<file path="config.mk">
export PLATFORM = asap7
export DESIGN_NAME = regfile_flags
export DESIGN_NICKNAME = d
export VERILOG_FILES = /design/src/rtl/regfile_flags.sv
export SDC_FILE = /design/constraint.sdc
export NUM_CORES = 2
export LEC_CHECK = 0
export BUFFER_PORTS_ARGS = -buffer_cell BUFx2_ASAP7_75t_R
export CELL_PAD_IN_SITES_DETAIL_PLACEMENT = 1
export CELL_PAD_IN_SITES_GLOBAL_PLACEMENT = 2
export CORE_ASPECT_RATIO = 1.1
export CORE_MARGIN = 1
export CORE_UTILIZATION = 42
export CORNER = BC
export DETAILED_ROUTE_END_ITERATION = 10
export PLACE_DENSITY = 0.91
export SLEW_MARGIN = 20
export SYNTH_ARGS = -nofsm -noshare
export SYNTH_HDL_FRONTEND = slang
export SYNTH_SLANG_ARGS = --single-unit
</file>
<file path="constraint.sdc">
# times in ps, capacitances in fF
create_clock -name clk -period 250 [get_ports clk]
set_clock_uncertainty 15 [all_clocks]
set_input_delay 12.5 -clock clk [delete_from_list [all_inputs] [get_ports clk]]
set_output_delay 12.5 -clock clk [all_outputs]
set_load 10 [all_outputs]
</file>
<file path="src/rtl/regfile_flags.sv">
// Architectural state for the datapath: a register file with two combinational
// read ports and one synchronous write port, plus the latched ALU status flags.
module regfile_flags #(
    parameter int DATA_WIDTH = 32,
    parameter int NUM_REGS   = 32,
    parameter int ZERO_REG   = 31
) (
    input  logic                  clk,
    input  logic                  reset,
    input  logic [4:0]            ReadRegister1,
    input  logic [4:0]            ReadRegister2,
    output logic [DATA_WIDTH-1:0] ReadData1,
    output logic [DATA_WIDTH-1:0] ReadData2,
    input  logic [4:0]            WriteRegister,
    input  logic [DATA_WIDTH-1:0] WriteData,
    input  logic                  RegWrite,
    input  logic                  FlagWrite,
    input  logic                  negativeIn,
    input  logic                  zeroIn,
    input  logic                  overflowIn,
    input  logic                  CarryOutIn,
    output logic                  negativeFlag,
    output logic                  zeroFlag,
    output logic                  overflowFlag,
    output logic                  carryFlag
);

    logic [DATA_WIDTH-1:0] regs_q [NUM_REGS];
    logic [DATA_WIDTH-1:0] regs_d [NUM_REGS];
    logic [NUM_REGS-1:0]   write_sel;
    logic [3:0]            flags_q;
    logic [3:0]            flags_d;

    // One-hot write decoder; the hardwired-zero slot never gets a select line.
    always_comb begin
        write_sel = '0;
        for (int i = 0; i < NUM_REGS; i++) begin
            write_sel[i] = RegWrite && (WriteRegister == 5'(i)) && (i != ZERO_REG);
        end
    end

    always_comb begin
        for (int i = 0; i < NUM_REGS; i++) begin
            if (i == ZERO_REG) begin
                regs_d[i] = '0;
            end else if (write_sel[i]) begin
                regs_d[i] = WriteData;
            end else begin
                regs_d[i] = regs_q[i];
            end
        end
    end

    always_comb begin
        flags_d = flags_q;
        if (FlagWrite) begin
            flags_d = {negativeIn, zeroIn, overflowIn, CarryOutIn};
        end
    end

    always_ff @(posedge clk) begin
        if (reset) begin
            for (int i = 0; i < NUM_REGS; i++) begin
                regs_q[i] <= '0;
            end
            flags_q <= '0;
        end else begin
            for (int i = 0; i < NUM_REGS; i++) begin
                regs_q[i] <= regs_d[i];
            end
            flags_q <= flags_d;
        end
    end

    // Reads see the registered contents only, so a same-cycle write is not bypassed.
    always_comb begin
        ReadData1 = '0;
        ReadData2 = '0;
        if ((int'(ReadRegister1) != ZERO_REG) && (int'(ReadRegister1) < NUM_REGS)) begin
            ReadData1 = regs_q[ReadRegister1];
        end
        if ((int'(ReadRegister2) != ZERO_REG) && (int'(ReadRegister2) < NUM_REGS)) begin
            ReadData2 = regs_q[ReadRegister2];
        end
    end

    assign {negativeFlag, zeroFlag, overflowFlag, carryFlag} = flags_q;

endmodule
</file>
Word level (Yosys, flattened, before mapping)
Memories as Yosys holds them, arrays and structs flattened. Cells that the tools add are included.

Equal/unequal tests: 63. Mux-type cells: 68. Bitwise gates (word level): 32. Reduce and logical (&&, ||, !) cells: 63.

Operators by type and width (number): 32-bit 2-to-1 mux (65); 5-bit equality test (second input constant) (15); 2-bit AND reduction (31); 5-bit by 4-bit equality test with 1-bit output (second input constant) (8); 1-bit OR (32); 1-bit logical AND (31); 1-bit inequality test (second input constant) (31); 5-bit by 3-bit equality test with 1-bit output (second input constant) (4); 5-bit by 2-bit equality test with 1-bit output (second input constant) (2); 5-bit by 1-bit inequality test with 1-bit output (second input constant) (2); 5-bit by 1-bit equality test with 1-bit output (second input constant) (1); 5-bit zero test (1); 1-bit 2-to-1 mux (3).

Flip-flop bits (word level): 4. RAM bits: 1024. Output and inout bits: 68. Word-level logic and storage cells: 228. Memories kept: 1.

Memory list: regs_q (words 32, bits a word 32, rd ports 2, clocked after Yosys merged registers in 0, write ports 32, RTL line 28) `logic [DATA_WIDTH-1:0] regs_q [NUM_REGS];`.

Longest topological paths before layout
Depth after elaboration: 5. Gate-level depth with buffers: 9.

Worst setup path before layout
Ideal clock, no wire load.

Path kind: in2out. Start point: input port ReadRegister2[1]. End point: output port ReadData2[30]. Arrival time: 183.2 ps. Required time: 222.5 ps. Setup slack: 39.3 ps. Cell stages on the path: 8. Path buffers: 3. Cell sequence: BUFx3 > BUFx6f > BUFx2 > NAND2x1 > OA211x2 > AO21x1 > OA21x2 > OR4x1.

Cells in the longest elaborated chain, start to end: 2. Elaborated cells on any way between the ends: 3. Classes of those cells: eq/ne: 1; mux: 1; memory: 1.

RTL lines: from (decl) (RTL line 11) `input logic [4:0] ReadRegister2,`; memory 32 x 32 bit / 5-bit by 1-bit inequality test with 1-bit output (equally long branches); 32-bit 2-to-1 mux (*) (RTL line 82) `if ((int'(ReadRegister2) != ZERO_REG) && (int'(ReadRegister2) < NUM_REGS)) begin`; to (decl) (RTL line 13) `output logic [DATA_WIDTH-1:0] ReadData2,`.

Mark *: on every way between the ends. The rest lies on a longest branch, timed or not.

==> key figures <==
Run status
  – Status: complete, but fails checks
  – Violated checks: negative setup slack

Synthesis
  – Synth Warn #: 1
  – Synth Register Bits: 996
  – Post-Syn Instances: 7049
  – Unique cell type count in the Yosys netlist: 29
  – Register area share after synthesis: roughly a third
  – Mapped Nets: 7104
  – Cell area after synthesis: ~860 sq um
  – Avg Inst Size Synth: 0.1217 sq um

Floorplan
  – Rows: 175
  – Die Y-Extent: 49.40 microns
  – DIE AREA: 2228 sq um
  – I/O Pins: 123
  – Width of the die: 45.09 microns
  – Area of the core: just over 2000 sq um
  – Initial cell density of the core: 42.19%

CTS
  – Worst skew pair latency: 79 ps
  – CTS H-tree depth: 2
  – Clock transition at path regs: 22 ps
  – Clock root buffer: BUFx16f
  – CTS tree: done
  – Sink Count: 996
  – Clk buf depth: 3
  – Cts bufs inserted: 54

Critical path
  – Worst EP required: between 200 and 250 ps
  – Worst Path Arrival: approximately 270 ps
  – CP max FO: 2
  – Kind of critical path: flop to output pin
  – Critical Path End Type: output pin
  – CP startpoint kind: flop

Drt
  – M3 wire len: 14070 microns
  – DR top layer: M6
  – Vias: 71930
  – WL/cell: roughly 3.6 microns
  – M2 WL: 9225 microns
  – Post-DRT Antenna Nets: 0
  – Routed wire length: 28610 microns
  – M4 wire length: 4334 microns
  – Vias/cell: just over 9
  – Initial DRC Count: 1651
  – TritonRoute pass-1 iters: 5
  – DRC Markers: 0

GRT
  – Total GRT Usage: 14.69%
  – Global-route wire length before repair: 40190 microns
  – GR Overflow Total: 0
  – Number of global-route vias before repair: 63610
  – Largest net degree at the start of global routing: 126

Finish
  – Final net count: 7459
  – Commonest non-fill, non-tap cell in the layout: NAND2x1
  – Most frequent cells in the layout: 1147 x NAND2x1, 991 x DFFHQNx1, 963 x OA21x2
  – Number of diodes: 0
  – Share of cells above drive strength 1: 42.79%
  – Final Non-Filler Cells: 7884
  – Area delta synth->final: 10.65%

STA
  – Final hold viol count: 0
  – Fin. max-slew vios: 0
  – Worst-margin pin slew: 234.9 ps
  – RSZ-0062 raised after global routing: true
  – Setup violators final: 64
  – Max Clk Rate: roughly 3400 MHz
  – Setup ws final: -44.52 ps
  – Slew headroom: a little over a quarter
  – Min Tclk post-route: 294.5 ps
  – Final Cycle Share: 117.8%

Placement
  – Dpl cells: 7357
  – Dpl hpwl: between 15000 and 20000 microns
  – # port buffers: 122
  – GP Congestion: between 0.6 and 0.7

Flow run
  – Max Cap Viol: 0

Power and ir drop
  – Worst vdd ir: 0.01139 V
  – Power Density: 15440 nW/um^2
  – Leakage power: ~720 nW
  – Final Total Pwr: ~15 mW

Min path
  – Min-Delay Path Class: primary input to flop
state kept, by name (all words and copies together) (netlist names):
signal and count:
regs_q 992, flags_q 4
cell type report:
cell class | instances | area [sq um]
clock buffer | 84 | 30.30
clock inverter | 14 | 1.691
tap | 438 | 12.77
fill | 13010 | 1084
inverter | 515 | 22.73
timing repair buffer | 1097 | 109.7
multi-input combinational | 4740 | 481.6
sequential | 996 | 290.5
power by group:
group | leakage, nW | switching [mW] | internal (mW) | total, mW
sequential | 164 | 0.0752 | 6.12 | 6.20
clock | 32.1 | 2.34 | 3.66 | 6.00
combinational | 519 | 1.43 | 1.03 | 2.46
cell usage after synthesis:
cell type	n	area, sq um
BUFx3	159	13.91
DFFHQNx1	996	290.4
NOR2x1	134	11.72
INVx3	1	0.07290
AND2x2	64	5.599
AND2x4	2	0.2916
AOI22x1	22	3.208
OA21x2	963	98.28
AO21x1	567	49.60
NAND2x2	11	1.604
NAND2x1	1149	100.5
AND5x1	1	0.1166
AO221x1	43	6.269
BUFx4f	29	3.383
BUFx12f	2	0.5249
NOR2x2	2	0.2916
AO32x1	158	18.43
OA211x2	888	103.6
BUFx2	583	42.50
OR2x2	4	0.3499
INVx1	508	22.22
BUFx6f	25	3.645
AND4x1	24	2.449
OR4x1	130	13.27
OAI21x1	502	58.55
OR3x1	28	2.449
OR5x1	4	0.4666
AND3x1	44	3.849
INVx2	6	0.3499
metrics by stage:
step	area [sq um]	hold slack [ps]	setup TNS, ps	util [%]	worst slack [ps]
final	949.3	11.98	-1979	46.68	-44.52
after global placement	877.4	29.50	-1093	43.15	-32.74
after detailed placement	877.4	29.73	-1171	43.15	-34.84
after floorplan	857.9	8.576	0	-	39.35
after CTS	942.3	0.2701	-2687	46.34	-54.42
after global routing	949.3	10.16	-2535	46.68	-50.21
worst max-delay path, stage by stage (launching register included):
cell	delay, ps
DFFHQNx1	44
INVx1	10
OA211x2	22
OR3x1	21
AND3x1	15
OR4x2	39
BUFx6f	24
per-layer routing:
| metal | up-vias | GRT usage (%) |
|---|---|---|
| M7 | - | 0 |
| M6 | 0 | 0 |
| M5 | 13 | 3.367 |
| M4 | 545 | 4.214 |
| M3 | 5564 | 30.85 |
| M2 | 40380 | 32.92 |
| M1 | 25430 | - |
final timing paths:
check / end / cells after the start / start / slack, ps
max reg2reg: regs_q[7][13] / 5 / regs_q[7][13] / 119
min: regs_q[0][20] / 6 / WriteData[20] / 12
min reg2reg: regs_q[17][12] / 2 / regs_q[17][12] / 31
max: ReadData1[5] / 6 / regs_q[24][5] / -45
what timing repair did:
action / 4_1_cts / 5_1_grt
pin swaps: 250 / 199
endpoints found under the hold margin: 996 / 0
hold buffers: 204 / 0
endpoints found under the setup margin: 64 / 64
setup buffers: 148 / 77
gates resized for setup: 223 / 7
logic make-up (layout without fill, tap and decap cells):
group	Yosys count	in the layout	share of synthesized area (%)
and+or+nand+nor	1597	1597	16.66
AOI/OAI and AO/OA	3143	3143	39.39
buffers and inverters	1313	1710	10.09
DFF	996	996	33.85
(Power assumes the default switching activity.)
